## src/rtl/ring_decoder.sv

```systemverilog
// ring_decoder: receiving end of the one-hot ring-counter scan bus.
// Converts each accepted one-hot sample to a binary position. Checks that the
// ring advances one position at a time in the rotation order, declares lock
// after enough correct advances, counts revolutions while locked, and reports
// malformed samples and out-of-order advances as faults.
module ring_decoder #(
  parameter int WIDTH    = 8,  // ring length (number of one-hot positions)
  parameter int IDX_W    = 3,  // clog2(WIDTH)
  parameter int LOCK_CNT = 2,  // consecutive correct advances needed to lock (1..15)
  parameter int REV_W    = 8   // revolution counter width
) (
  input  logic             clk,
  input  logic             rst,
  input  logic             sample_en,
  input  logic [WIDTH-1:0] ring_in,
  output logic [IDX_W-1:0] index,
  output logic             valid,
  output logic             locked,
  output logic             wrap,
  output logic [REV_W-1:0] rev_count,
  output logic             err_onehot,
  output logic             err_seq,
  output logic [7:0]       fault_cnt
);

  localparam int MC_W = 4;
  localparam logic [MC_W-1:0]  LOCK_TARGET = MC_W'(LOCK_CNT);
  localparam logic [IDX_W-1:0] LAST_POS    = IDX_W'(WIDTH - 1);
  localparam logic [7:0]       FAULT_MAX   = 8'hFF;

  typedef enum logic [0:0] {
    SEARCH = 1'b0,
    TRACK  = 1'b1
  } state_t;

  // Exactly one bit set: non-zero, and clearing the lowest set bit leaves zero.
  function automatic logic is_onehot(input logic [WIDTH-1:0] v);
    logic [WIDTH-1:0] rest;
    rest = v & (v - WIDTH'(1'b1));
    return (v != {WIDTH{1'b0}}) && (rest == {WIDTH{1'b0}});
  endfunction

  // Binary encoder built purely from OR terms: index bit b is the OR of every
  // ring bit whose position has bit b set. No priority, so the result is only
  // meaningful when the input is known to be one-hot.
  function automatic logic [IDX_W-1:0] onehot_to_bin(input logic [WIDTH-1:0] v);
    logic [IDX_W-1:0] r;
    r = {IDX_W{1'b0}};
    for (int b = 0; b < IDX_W; b++) begin
      for (int i = 0; i < WIDTH; i++) begin
        r[b] = r[b] | (v[i] & i[b]);
      end
    end
    return r;
  endfunction

  // Next position in rotation order; the top position wraps to zero.
  function automatic logic [IDX_W-1:0] successor(input logic [IDX_W-1:0] p);
    logic [IDX_W-1:0] s;
    if (p == LAST_POS) begin
      s = {IDX_W{1'b0}};
    end else begin
      s = p + IDX_W'(1'b1);
    end
    return s;
  endfunction

  state_t           state_q, state_d;
  logic             have_prev_q, have_prev_d;
  logic [MC_W-1:0]  match_cnt_q, match_cnt_d;
  logic [IDX_W-1:0] index_q, index_d;
  logic             valid_q, valid_d;
  logic             locked_q, locked_d;
  logic             wrap_q, wrap_d;
  logic [REV_W-1:0] rev_count_q, rev_count_d;
  logic             err_onehot_q, err_onehot_d;
  logic             err_seq_q, err_seq_d;
  logic [7:0]       fault_cnt_q, fault_cnt_d;

  logic             ring_legal;
  logic [IDX_W-1:0] ring_pos;
  logic [IDX_W-1:0] next_pos;
  logic [MC_W-1:0]  match_inc;
  logic             fault_hit;

  // Decode the incoming sample and the expected next position.
  always_comb begin
    ring_legal = is_onehot(ring_in);
    ring_pos   = onehot_to_bin(ring_in);
    next_pos   = successor(index_q);
    match_inc  = match_cnt_q + MC_W'(1'b1);
  end

  // Next-state and output computation for the SEARCH/TRACK tracker.
  always_comb begin
    state_d      = state_q;
    have_prev_d  = have_prev_q;
    match_cnt_d  = match_cnt_q;
    index_d      = index_q;
    valid_d      = 1'b0;
    wrap_d       = 1'b0;
    rev_count_d  = rev_count_q;
    err_onehot_d = 1'b0;
    err_seq_d    = 1'b0;
    fault_hit    = 1'b0;

    if (sample_en) begin
      if (!ring_legal) begin
        // Malformed vector: keep the last good index, forget history, unlock.
        err_onehot_d = 1'b1;
        fault_hit    = 1'b1;
        have_prev_d  = 1'b0;
        match_cnt_d  = {MC_W{1'b0}};
        state_d      = SEARCH;
      end else if (have_prev_q && (ring_pos == index_q)) begin
        // Same position seen again (slow ring, oversampled): nothing to do.
        state_d = state_q;
      end else begin
        case (state_q)
          SEARCH: begin
            index_d     = ring_pos;
            have_prev_d = 1'b1;
            if (!have_prev_q) begin
              match_cnt_d = {MC_W{1'b0}};
            end else if (ring_pos == next_pos) begin
              match_cnt_d = match_inc;
              if (match_inc >= LOCK_TARGET) begin
                state_d = TRACK;
                valid_d = 1'b1;
              end else begin
                state_d = SEARCH;
              end
            end else begin
              // Out-of-order while unlocked just restarts the lock count.
              match_cnt_d = {MC_W{1'b0}};
            end
          end
          TRACK: begin
            index_d = ring_pos;
            if (ring_pos == next_pos) begin
              valid_d = 1'b1;
              if (index_q == LAST_POS) begin
                wrap_d      = 1'b1;
                rev_count_d = rev_count_q + REV_W'(1'b1);
              end else begin
                wrap_d = 1'b0;
              end
            end else begin
              err_seq_d   = 1'b1;
              fault_hit   = 1'b1;
              state_d     = SEARCH;
              have_prev_d = 1'b1;
              match_cnt_d = {MC_W{1'b0}};
            end
          end
          default: begin
            state_d     = SEARCH;
            have_prev_d = 1'b0;
            match_cnt_d = {MC_W{1'b0}};
          end
        endcase
      end
    end else begin
      state_d = state_q;
    end

    if (fault_hit && (fault_cnt_q != FAULT_MAX)) begin
      fault_cnt_d = fault_cnt_q + 8'd1;
    end else begin
      fault_cnt_d = fault_cnt_q;
    end

    locked_d = (state_d == TRACK);
  end

  // State and registered outputs, cleared asynchronously by rst.
  always_ff @(posedge clk or posedge rst) begin
    if (rst) begin
      state_q      <= SEARCH;
      have_prev_q  <= 1'b0;
      match_cnt_q  <= {MC_W{1'b0}};
      index_q      <= {IDX_W{1'b0}};
      valid_q      <= 1'b0;
      locked_q     <= 1'b0;
      wrap_q       <= 1'b0;
      rev_count_q  <= {REV_W{1'b0}};
      err_onehot_q <= 1'b0;
      err_seq_q    <= 1'b0;
      fault_cnt_q  <= 8'd0;
    end else begin
      state_q      <= state_d;
      have_prev_q  <= have_prev_d;
      match_cnt_q  <= match_cnt_d;
      index_q      <= index_d;
      valid_q      <= valid_d;
      locked_q     <= locked_d;
      wrap_q       <= wrap_d;
      rev_count_q  <= rev_count_d;
      err_onehot_q <= err_onehot_d;
      err_seq_q    <= err_seq_d;
      fault_cnt_q  <= fault_cnt_d;
    end
  end

  assign index      = index_q;
  assign valid      = valid_q;
  assign locked     = locked_q;
  assign wrap       = wrap_q;
  assign rev_count  = rev_count_q;
  assign err_onehot = err_onehot_q;
  assign err_seq    = err_seq_q;
  assign fault_cnt  = fault_cnt_q;

endmodule

```

## config.mk

```make
export PLATFORM = asap7
export DESIGN_NAME = ring_decoder
export DESIGN_NICKNAME = d
export VERILOG_FILES = /design/src/rtl/ring_decoder.sv
export SDC_FILE = /design/constraint.sdc
export NUM_CORES = 1
export LEC_CHECK = 0
export ABC_CLOCK_PERIOD_IN_PS = 1030
export BUFFER_PORTS_ARGS = -buffer_cell BUFx2_ASAP7_75t_R
export CAP_MARGIN = 20
export CORE_AREA = 1 1 7.7 7.9
export CORNER = TC
export CTS_BUF_LIST = BUFx16f_ASAP7_75t_R
export DETAILED_ROUTE_END_ITERATION = 8
export DIE_AREA = 0 0 8.7 8.9
export GPL_TIMING_DRIVEN = 0
export PLACE_DENSITY = 0.81
export SLEW_MARGIN = 25
export SYNTH_ARGS = -nofsm -noshare
export SYNTH_HDL_FRONTEND = slang
export SYNTH_SLANG_ARGS = --single-unit
```

## constraint.sdc

```tcl
# times in ps, capacitances in fF
create_clock -name clk -period 1030 [get_ports clk]
set_clock_uncertainty 5 [all_clocks]
set_input_delay 51.5 -clock clk [delete_from_list [all_inputs] [get_ports clk]]
set_output_delay 51.5 -clock clk [all_outputs]
set_load 1 [all_outputs]
```

==> Implementation_results.wiki, run 1 <==
{| class="wikitable"
! Metric !! Value
|-
| Run status || finished clean
|-
| Longest Clk Path Bufs || 2
|-
| Number of buffers created by CTS || 5
|-
| Kind of launch point of the worst setup path || flop
|-
| Worst slew margin || 61.82%
|-
| Endpoint of the most critical register-to-register path || rev_count[6]
|-
| Placement Setup Slack || 637.9 ps
|-
| TritonCTS clock tree || built
|-
| Flip-flop and latch count after synthesis || 29
|-
| Worst ir drop on vdd || 1.101 mV
|-
| Fmax || 2776 MHz
|-
| Port Buffer Count || 34
|-
| Synthesis warning total || 1
|-
| Post-synth top flop || DFFASRHQNx1_ASAP7_75t_R
|-
| Antenna violation net count after detailed routing || 0
|-
| Startpoint-to-endpoint class of the critical path || flop to flop
|-
| Post-Synthesis Cells || 186
|-
| Routed M4 length || 36 um
|-
| Post-synth ARST share || 100.0%
|-
| Final hold violation count || 0
|-
| Gr usage total || 7.730%
|-
| Core Footprint || 44.83 um^2
|-
| Area share of xor/xnor cells in the synthesized design || 8.164%
|-
| Finish-stage setup viols || 0
|-
| Count of inserted antenna diode cells || 0
|-
| Number of buffers inserted by hold repair at cts || 0
|-
| Clock sinks || 29
|-
| First-pass iteration count of the detailed router || 4
|-
| Setup crit end kind || flop
|-
| Worst reg-to-reg path cell count || 8
|-
| Initial DRC Count || 63
|-
| DRC viols || 0
|-
| Clock slew seen by the registers of the worst setup and hold paths || 9 ps
|-
| Pin count of the biggest net entering global routing || 30
|-
| Wire length on M3 || 238 um
|-
| Post-synthesis compound-gate area fraction || 17.12%
|-
| H-tree level count || 2
|-
| Die boundary height || 8.900 um
|-
| Die ar. || 77.43 um^2
|-
| Initial cell density of the core || 57.76%
|-
| Total routed wirelength || 453 um
|-
| Ports || 35
|-
| Number of setup buffers added after CTS || 0
|-
| Sequential-to-total area share from yosys stat || 42.45%
|-
| Wire length on M2 || 162 um
|-
| Reported max-cap violation count || 0
|-
| Main combinational cell family by area after synthesis || simple AND/OR/NAND/NOR gates
|-
| Area of the mapped netlist || 25.89 um^2
|-
| Wire length of the first global-routing pass || 777 um
|-
| Post-cts repair resize count || 0
|-
| Worst reg2reg path startpoint || index[1]
|-
| Number of nets at the end of the flow || 266
|-
| Critical path data required time || 1044 ps
|-
| Via count of the first global-routing pass || 1788
|-
| Power Density || 3691 mW/mm^2
|-
| Final worst setup slack || 669.8 ps
|-
| Final cycle utilization of the critical path || 34.97%
|-
| Number of pins with negative max-slew slack in the final report || 0
|-
| Reg-to-reg setup timing slack || 670 ps
|-
| Min-Delay Path Class || input pin to asynchronous set/reset pin
|-
| Total congestion overflow || 0
|-
| Library cell used as clock root buffer || BUFx16f_ASAP7_75t_R
|-
| Drt wl/cell || 1.480 um
|-
| Fraction of the mapped netlist area in adder cells || 0.5068%
|-
| Vias per std cell || 6.239
|-
| Standard-cell row count || 25
|-
| Leakage power total || 24.04 nW
|-
| Later-pin clock latency in the skew report || 39 ps
|-
| Total Neg Setup Slack || 0 ps
|-
| Gpl congestion || 0.5192
|-
| Unrepaired setup endpoints after global routing || no
|-
| Area added between synthesis and finish || 26.80%
|-
| Minimum clock period after layout || 360.2 ps
|-
| Critical path data arrival time || 374 ps
|-
| Simple-gate portion of the synthesized area || 24.10%
|-
| Horizontal extent of the die || 8.700 um
|-
| Number of distinct library cells after synthesis || 32
|-
| Share of cells above drive strength 1 || 32.42%
|-
| Via Count || 1909
|-
| Pin slew with the least headroom to its limit || 122.2 ps
|-
| Detailed placement HPWL || 354.3 um
|-
| Avg Inst Size Synth || 0.1392 um^2
|-
| Critical-path maximum fanout || 7
|}
==> cell families (layout without fill, tap and decap cells) <==
kind of cell / count (synthesis) / count (layout)
compound gates: 37 / 37
xor+xnor: 13 / 13
fa+ha+maj: 1 / 1
buf+inv: 40 / 82
flops: 29 / 29
other cells: 1 / 29
simple gates: 65 / 65
==> cells in the mapped netlist, types with 2 or more instances <==
library cell              n  area, um^2
XNOR2x2_ASAP7_75t_R      11       1.764
XNOR2x1_ASAP7_75t_R       2      0.3499
NOR2x1_ASAP7_75t_R       12       1.050
NOR3x1_ASAP7_75t_R        2      0.3208
OAI22x1_ASAP7_75t_R       2      0.2916
AND4x1_ASAP7_75t_R        5      0.5103
AO21x1_ASAP7_75t_R        8      0.6998
OA211x2_ASAP7_75t_R       4      0.4666
BUFx3_ASAP7_75t_R         2      0.1750
AO221x1_ASAP7_75t_R       2      0.2916
OR3x1_ASAP7_75t_R        11      0.9623
DFFASRHQNx1_ASAP7_75t_R  29       10.99
OR2x2_ASAP7_75t_R         2      0.1750
OR5x1_ASAP7_75t_R         7      0.8165
INVx1_ASAP7_75t_R        34       1.487
AND3x1_ASAP7_75t_R        2      0.1750
OAI21x1_ASAP7_75t_R       5      0.5832
AOI21x1_ASAP7_75t_R       2      0.2333
AND2x2_ASAP7_75t_R        9      0.7873
BUFx2_ASAP7_75t_R         3      0.2187
AOI22x1_ASAP7_75t_R       2      0.2916
NAND2x1_ASAP7_75t_R       6      0.5249
OA21x2_ASAP7_75t_R        7      0.7144
OR4x1_ASAP7_75t_R         9      0.9185
==> cell usage in the layout (no fill, tap or decap), drive strengths merged <==
master,n
AND2,9
AOI21,2
OA211,4
MAJ,1
BUF,44
OA21,7
AO21,8
AO32,1
NOR2,12
OR3,11
AOI221,1
AO221,2
OR2,2
TIEHI,29
AOI211,1
AO31,1
AO22,1
AND3,2
NAND2,6
OAI22,2
AOI22,2
AND4,5
OR5,7
DFFASRHQN,29
INV,38
XNOR2,13
OR4,9
NOR3,2
OAI21,5
==> metrics by stage <==
step | area [um^2] | utilization [%] | hold WS, ps | power [mW] | std cells
6_report | 32.83 | 73.24 | 34.54 | 0.1212 | 306
5_1_grt | 32.83 | 73.24 | 37.84 | 0.1248 | 306
4_1_cts | 32.82 | 73.20 | 45.12 | 0.1215 | 306
3_5_place_dp | 31.06 | 69.27 | 54.15 | 0.07276 | 298
3_3_place_gp | 31.06 | 69.27 | 54.74 | 0.07184 | 298
2_1_floorplan | 27.12 | - | 51.97 | 0.06312 | 214
==> cell type report <==
type	count	area (um^2)
Multi-Input combinational cell	116	12.92
Tie cell	29	1.268
Fill cell	239	12.00
Clock inverter	3	0.1604
Clock buffer	5	1.604
Tap cell	50	1.458
Sequential cell	29	10.99
Inverter	35	1.560
Buffer	5	0.3937
Timing Repair Buffer	34	2.479
==> metal layers <==
metal	global-route usage (%)	part of all wire [%]
M2	15.79	36
M3	16.36	53
M4	2.484	7.9
M5	2.891	3.5
M6	0	0
M7	0	0
==> report_power, final <==
| group | internal (mW) | switching [mW] |
|---|---|---|
| Sequential | 0.0323 | 0.00544 |
| Combinational | 0.0181 | 0.0164 |
| Clock | 0.0341 | 0.0149 |
==> registers in the layout, summed over array words and instances, names as in the netlist, 3 cells and up <==
signal / cells
fault_cnt: 8
rev_count: 8
match_cnt_q: 4
index: 3
==> worst max-delay path, stage by stage (launching register included) <==
cell and delay, ps:
DFFASRHQNx1_ASAP7_75t_R 71, INVx1_ASAP7_75t_R 30, XNOR2x2_ASAP7_75t_R 35, AOI221x1_ASAP7_75t_R 25, OR2x2_ASAP7_75t_R 35, OR5x1_ASAP7_75t_R 46
BUFx3_ASAP7_75t_R 26, OR5x1_ASAP7_75t_R 50, AOI21x1_ASAP7_75t_R 13
==> how the worst max path moves through the flow <==
stage                    start      endpoint  slack, ps  cells after the start
floorplan           ring_in[5]  rev_count[6]        677                      8
global placement    ring_in[3]  rev_count[6]        643                      9
detailed placement  ring_in[3]  rev_count[6]        638                      9
CTS                   index[1]  rev_count[6]        672                      8
global route          index[1]  rev_count[6]        663                      8
finish                index[1]  rev_count[6]        670                      8
Note: power is estimated with default switching activity, not from simulation.
==> inputs of run 2 (changes only) <==
Settings changed: ABC_CLOCK_PERIOD_IN_PS 1030 to 330, CORE_AREA 1 1 7.7 7.9 to 1 1 8.3 8.5, DIE_AREA 0 0 8.7 8.9 to 0 0 9.3 9.5, PLACE_DENSITY 0.81 to 0.73.
Clock period 1030 ps to 330 ps, I/O delays scaled along.
==> run 2 against run 1 <==
Net effect:
- the run now ends with negative setup slack unresolved
- first-iteration DRC count decreased by 46%
- combinational power increased to 3.7 times the previous value
- critical path depth stayed put
- power grew to 3.2 times the previous value
- sequential cell count did not move
- clock-buffer cell count did not move
- global-route usage is 0.87 points lower
- cell count up 7.8%
- routed wire length rose by 4.0%
- design area grew 6.6%
- worst hold slack got worse by 27 ps
==> Implementation_results.wiki, run 2 (same netlist as run 1, synthesis figures left out) <==
{| class="wikitable"
! Metric !! Value
|-
| Run status || complete, but fails checks
|-
| Violations in the final reports || negative setup slack
|-
| Vias per std cell || 5.921
|-
| Critical path's largest stage delay || 70 ps
|-
| Clock sinks || 29
|-
| Number of nets at the end of the flow || 287
|-
| Setup crit end kind || flop
|-
| Finish-stage setup viols || 5
|-
| Core Footprint || 52.75 um^2
|-
| Number of pins with negative max-slew slack in the final report || 0
|-
| Die boundary height || 9.500 um
|-
| Initial DRC Count || 34
|-
| Critical-path maximum fanout || 7
|-
| Standard-cell row count || 27
|-
| Port Buffer Count || 34
|-
| Total power consumption of the routed design || 0.3916 mW
|-
| Drt wl/cell || 1.427 um
|-
| Later-pin clock latency in the skew report || 39 ps
|-
| H-tree level count || 2
|-
| DRC viols || 0
|-
| Total routed wirelength || 471 um
|-
| TritonCTS clock tree || built
|-
| Critical path data required time || 345 ps
|-
| Antenna violation net count after detailed routing || 0
|-
| Worst reg2reg path startpoint || index[1]
|-
| Library cell used as clock root buffer || BUFx16f_ASAP7_75t_R
|-
| Detailed placement HPWL || 366.4 um
|-
| Relative contribution of sequential cells to total power || 29.5%
|-
| Final worst setup slack || -7.526 ps
|-
| Gpl congestion || 0.5267
|-
| Final hold violation count || 0
|-
| Crit-path cells || INVx2, XNOR2x2, AOI221x1, OR2x2, OR5x1, BUFx6f, OR3x1, XNOR2x2
|-
| Top delay family on crit path || simple AND/OR/NAND/NOR gates
|-
| Pin slew with the least headroom to its limit || 81.33 ps
|-
| Kind of launch point of the worst setup path || flop
|-
| Leading cell type in the layout, fill and taps excluded || BUFx2_ASAP7_75t_R
|-
| Via count of the first global-routing pass || 1780
|-
| Worst slew margin || 74.58%
|-
| Unrepaired setup endpoints after global routing || yes
|-
| Leakage power total || 27.32 nW
|-
| Gr usage total || 6.863%
|-
| Wire length of the first global-routing pass || 766 um
|-
| Minimum clock period after layout || 337.5 ps
|-
| Share of cells above drive strength 1 || 37.68%
|-
| Placement Setup Slack || -19.46 ps
|-
| Count of inserted antenna diode cells || 0
|-
| Area added between synthesis and finish || 35.19%
|-
| Die ar. || 88.35 um^2
|-
| Dominant cell type by count on the critical path || XNOR2x2_ASAP7_75t_R
|-
| Reported max-cap violation count || 0
|-
| Count of filler cells inserted in the layout || 283
|-
| Fmax || 2963 MHz
|-
| Min-Delay Path Class || input pin to asynchronous set/reset pin
|-
| Combinational share of power || 32.1%
|-
| Wire length on M3 || 230 um
|-
| Ports || 35
|-
| Routed M4 length || 41 um
|-
| Critical path data arrival time || 353 ps
|-
| Slowest stage cell, crit path || DFFASRHQNx1_ASAP7_75t_R
|-
| Design internal power || 0.2758 mW
|-
| Clock share of power || 38.5%
|-
| Horizontal extent of the die || 9.300 um
|-
| Worst ir drop on vdd || 3.407 mV
|-
| Wire length on M2 || 183 um
|-
| Number of buffer and inverter stages on the critical path || 2
|-
| Critical path origin || index[1]
|-
| Commonest non-fill, non-tap cells in the layout || BUFx2_ASAP7_75t_R (38), INVx1_ASAP7_75t_R (34), DFFASRHQNx1_ASAP7_75t_R (29), TIEHIx1_ASAP7_75t_R (29), BUFx3_ASAP7_75t_R (18)
|-
| Initial cell density of the core || 49.09%
|-
| Longest Clk Path Bufs || 2
|-
| Final cycle utilization of the critical path || 102.3%
|-
| Power Density || 11190 mW/mm^2
|-
| Share of the core filled with cells in the final layout || 66.36%
|-
| Clock slew seen by the registers of the worst setup and hold paths || 9 ps
|-
| First-pass iteration count of the detailed router || 3
|-
| Total net switching power || 0.1158 mW
|-
| Startpoint-to-endpoint class of the critical path || flop to flop
|-
| Via Count || 1954
|-
| Switching share of total power || 29.58%
|-
| Pin count of the biggest net entering global routing || 12
|-
| Total congestion overflow || 0
|-
| Number of buffers created by CTS || 5
|}
-- run 2: timing repair --
item,CTS,global route
pin swaps,11,5
endpoints found under the setup margin,11,15
hold buffers,1,0
setup buffers,9,9
gates resized for setup,0,4
endpoints found under the hold margin,8,0
-- run 2: final cells by class --
type / count / area, um^2 / share of cell area, %
plain buffers: 5 / 0.5103 / 1.458
well taps: 54 / 1.575 / 4.498
clock inverters: 2 / 0.1021 / 0.2915
inverters: 35 / 1.560 / 4.456
repair buffers: 55 / 4.418 / 12.62
tie cells: 29 / 1.268 / 3.623
multi-input cells: 116 / 12.98 / 37.07
clock buffers: 5 / 1.604 / 4.581
flip-flops and latches: 29 / 10.99 / 31.40
-- run 2: path summary, 6_finish.rpt --
kind,to,slack [ps],cells after the start
setup / recovery,rev_count[4],-8,8
hold / removal,fault_cnt[0],8,3
setup reg to reg,rev_count[4],-8,8
hold reg to reg,fault_cnt[7],55,1
max in group asynchronous,index[0],225,5
min in group clk,err_onehot,12,3
-- run 2: worst reg2reg max path: stages, from the launching register on --
cell                     delay [ps]
DFFASRHQNx1_ASAP7_75t_R          70
INVx2_ASAP7_75t_R                21
XNOR2x2_ASAP7_75t_R              33
AOI221x1_ASAP7_75t_R             21
OR2x2_ASAP7_75t_R                33
OR5x1_ASAP7_75t_R                53
BUFx6f_ASAP7_75t_R               25
OR3x1_ASAP7_75t_R                31
XNOR2x2_ASAP7_75t_R              29
-- run 2: metrics by stage --
step	TNS (ps)	area (um^2)	hold slack, ps	std cells
global placement	-129.2	31.19	51.78	302
global route	-58.56	35.01	8.686	330
floorplan	0	27.13	20.60	214
CTS	-18.33	34.04	7.965	321
finish	-21.68	35.01	7.611	330
detailed placement	-157.1	31.48	31.96	304
-- run 2: per-layer routing --
| layer | GRT usage (%) | vias up | share of wire (%) |
|---|---|---|---|
| M1 | - | 785 | - |
| M2 | 14.26 | 1050 | 39 |
| M3 | 13.66 | 103 | 49 |
| M4 | 2.572 | 16 | 8.7 |
| M5 | 3.090 | 0 | 3.4 |
| M6 | 0 | 0 | 0 |
| M7 | 0 | - | 0 |
-- run 2: power groups by stage --
stage,sequential [mW],combinational [mW],clock (mW)
2_1_floorplan,0.117,0.0808,0
3_3_place_gp,0.118,0.106,0
3_5_place_dp,0.119,0.109,0
4_1_cts,0.116,0.123,0.151
5_1_grt,0.117,0.132,0.156
6_report,0.115,0.126,0.151
==> inputs of run 3 (changes only) <==
Settings changed: ABC_CLOCK_PERIOD_IN_PS 330 to 313, CORE_AREA 1 1 8.3 8.5 to 1 1 7.9 8.1, DIE_AREA 0 0 9.3 9.5 to 0 0 8.9 9.1, PLACE_DENSITY 0.73 to 0.77.
Clock period 330 ps to 313 ps, I/O delays scaled along.
==> run 3 against run 2 <==
Net effect:
- the flow still finishes with violations (negative setup slack)
- register-to-register slack got worse by 12 ps
- global-route usage increased by 0.71 points
- clock power rose by 5%
- via count rose by 0.15%
- power increased by 5.5%
- routed wire length decreased by 3.6%
- die area down 8.3%
- sequential cell count is the same
- critical path depth unchanged
- setup slack worse by 12 ps
- core utilization grew 5.7 points
- fmax rose by 1.5%
- critical path type unchanged
- largest power group unchanged
- highest routed layer unchanged
==> Implementation_results.wiki, run 3 (same netlist as run 1, synthesis figures left out) <==
{| class="wikitable"
! Metric !! Value
|-
| Count of inserted antenna diode cells || 0
|-
| TritonCTS clock tree || built
|-
| Vias per std cell || 6.078
|-
| Area added between synthesis and finish || 33.90%
|-
| Share of the core filled with cells in the final layout || 72.02%
|-
| H-tree level count || 2
|-
| Number of buffer and inverter stages on the critical path || 2
|-
| Drt wl/cell || 1.410 um
|-
| DRC viols || 0
|-
| Via Count || 1957
|-
| Slowest stage cell, crit path || DFFASRHQNx1_ASAP7_75t_R
|-
| Die boundary height || 9.100 um
|-
| Design internal power || 0.2903 mW
|-
| Worst slack on hold paths || 2.866 ps
|-
| Critical-path maximum fanout || 7
|-
| Final hold violation count || 0
|-
| Worst reg-to-reg path cell count || 8
|-
| Number of buffers created by CTS || 5
|-
| Critical path data required time || 328 ps
|-
| Total Neg Setup Slack || -164.8 ps
|-
| Total congestion overflow || 0
|-
| Min-Delay Path Class || input pin to asynchronous set/reset pin
|-
| Setup crit end kind || flop
|-
| Crit-path cells || BUFx3, XNOR2x2, OR5x1, NAND2x1, OR5x1, BUFx6f, OR3x1, XNOR2x2
|-
| Initial cell density of the core || 53.79%
|-
| Wire length of the first global-routing pass || 777 um
|-
| Worst slew margin || 79.55%
|-
| Longest Clk Path Bufs || 2
|-
| Initial DRC Count || 27
|-
| Pin count of the biggest net entering global routing || 13
|-
| Routed M4 length || 38 um
|-
| Top routing layer used || M5
|-
| Clock sinks || 29
|-
| Clock share of power || 38.3%
|-
| Total routed wirelength || 454 um
|-
| Unrepaired setup endpoints after global routing || yes
|-
| Combinational share of power || 32.1%
|-
| Relative contribution of sequential cells to total power || 29.6%
|-
| Port Buffer Count || 34
|-
| Critical path origin || index[1]
|-
| Final worst setup slack || -19.51 ps
|-
| Gpl congestion || 0.5255
|-
| Top delay family on crit path || simple AND/OR/NAND/NOR gates
|-
| Leakage power total || 27.00 nW
|-
| Wire length on M2 || 166 um
|-
| Leading cell type in the layout, fill and taps excluded || BUFx2_ASAP7_75t_R
|-
| Die ar. || 80.99 um^2
|-
| Worst reg2reg path startpoint || index[1]
|-
| Critical path's largest stage delay || 73 ps
|-
| Switching share of total power || 29.71%
|-
| Violations in the final reports || negative setup slack
|-
| Startpoint-to-endpoint class of the critical path || flop to flop
|-
| First-pass iteration count of the detailed router || 3
|-
| Endpoint of the most critical register-to-register path || rev_count[4]
|-
| Kind of launch point of the worst setup path || flop
|-
| Commonest non-fill, non-tap cells in the layout || BUFx2_ASAP7_75t_R (38), INVx1_ASAP7_75t_R (34), DFFASRHQNx1_ASAP7_75t_R (29), TIEHIx1_ASAP7_75t_R (29)
|-
| Worst ir drop on vdd || 3.453 mV
|-
| Ports || 35
|-
| Timing endpoint of the critical path || rev_count[4]
|-
| Critical path data arrival time || 348 ps
|-
| Library cell used as clock root buffer || BUFx16f_ASAP7_75t_R
|-
| Total power consumption of the routed design || 0.4130 mW
|-
| Pin slew with the least headroom to its limit || 65.45 ps
|-
| Instance count on the critical path || 8
|-
| Power Density || 11910 mW/mm^2
|-
| Reported max-cap violation count || 0
|-
| Later-pin clock latency in the skew report || 39 ps
|-
| Via count of the first global-routing pass || 1877
|-
| Minimum clock period after layout || 332.5 ps
|-
| Run status || complete, but fails checks
|-
| Share of cells above drive strength 1 || 37.41%
|-
| Gr usage total || 7.575%
|-
| Count of filler cells inserted in the layout || 267
|-
| Number of pins with negative max-slew slack in the final report || 0
|-
| Finish-stage setup viols || 16
|-
| Standard-cell row count || 26
|-
| Final cycle utilization of the critical path || 106.2%
|-
| Horizontal extent of the die || 8.900 um
|-
| Wire length on M3 || 224 um
|-
| Fmax || 3007 MHz
|-
| Core Footprint || 48.14 um^2
|-
| Antenna violation net count after detailed routing || 0
|-
| Reg-to-reg setup timing slack || -20 ps
|-
| Total net switching power || 0.1227 mW
|-
| Clock slew seen by the registers of the worst setup and hold paths || 9 ps
|-
| Number of nets at the end of the flow || 281
|-
| Detailed placement HPWL || 348.2 um
|}
## run 3: metrics by stage
step                instance area, um^2  instances  setup WS [ps]
global route                      34.67        322         -28.17
CTS                               34.39        321         -18.32
global placement                  31.13        300         -30.53
floorplan                         27.13        214         -14.33
finish                            34.67        322         -19.51
detailed placement                31.42        302         -33.09
## run 3: worst min-delay path by stage
stage               from      endpoint  slack, ps
4_1_cts              rst         valid          2
6_report             rst  rev_count[6]          3
3_3_place_gp   sample_en    err_onehot         50
5_1_grt              rst  rev_count[6]          5
2_1_floorplan  sample_en    err_onehot         20
3_5_place_dp         rst  rev_count[6]         26
## run 3: worst register-to-register path, stage by stage (launching register included)
cell and delay (ps):
DFFASRHQNx1_ASAP7_75t_R 73, BUFx3_ASAP7_75t_R 29, XNOR2x2_ASAP7_75t_R 28, OR5x1_ASAP7_75t_R 29, NAND2x1_ASAP7_75t_R 17, OR5x1_ASAP7_75t_R 50, BUFx6f_ASAP7_75t_R 24, OR3x1_ASAP7_75t_R 30
XNOR2x2_ASAP7_75t_R 29
## run 3: timing repair
action | CTS | global route
endpoints found under the setup margin | 17 | 21
pin swaps | 11 | 6
setup buffers | 11 | 1
gates resized for setup | 5 | 4
hold endpoints to repair | 5 | 0
hold buffers | 1 | 0
## run 3: layout make-up
| cell class | count | area, um^2 | share of cell area (%) |
|---|---|---|---|
| tap | 52 | 1.516 | 4.373 |
| clock inverter | 2 | 0.1021 | 0.2944 |
| sequential | 29 | 10.99 | 31.71 |
| multi-input combinational | 116 | 13.11 | 37.80 |
| timing repair buffer | 49 | 4.010 | 11.56 |
| clock buffer | 5 | 1.604 | 4.626 |
| tie | 29 | 1.268 | 3.659 |
| inverter | 35 | 1.560 | 4.500 |
| buffer | 5 | 0.5103 | 1.472 |
## run 3: power by group through the flow
stage / Combinational, mW / Clock [mW] / Sequential, mW
after global placement: 0.112 / 0 / 0.125
final: 0.133 / 0.158 / 0.122
after detailed placement: 0.114 / 0 / 0.126
after global routing: 0.139 / 0.163 / 0.124
after floorplan: 0.0851 / 0 / 0.123
after CTS: 0.133 / 0.159 / 0.122
## run 3: layer usage
layer / up-vias / GRT usage (%)
M1: 771 / -
M2: 1073 / 15.33
M3: 92 / 15.22
M4: 21 / 2.878
M5: 0 / 3.765
M6: 0 / 0
M7: - / 0
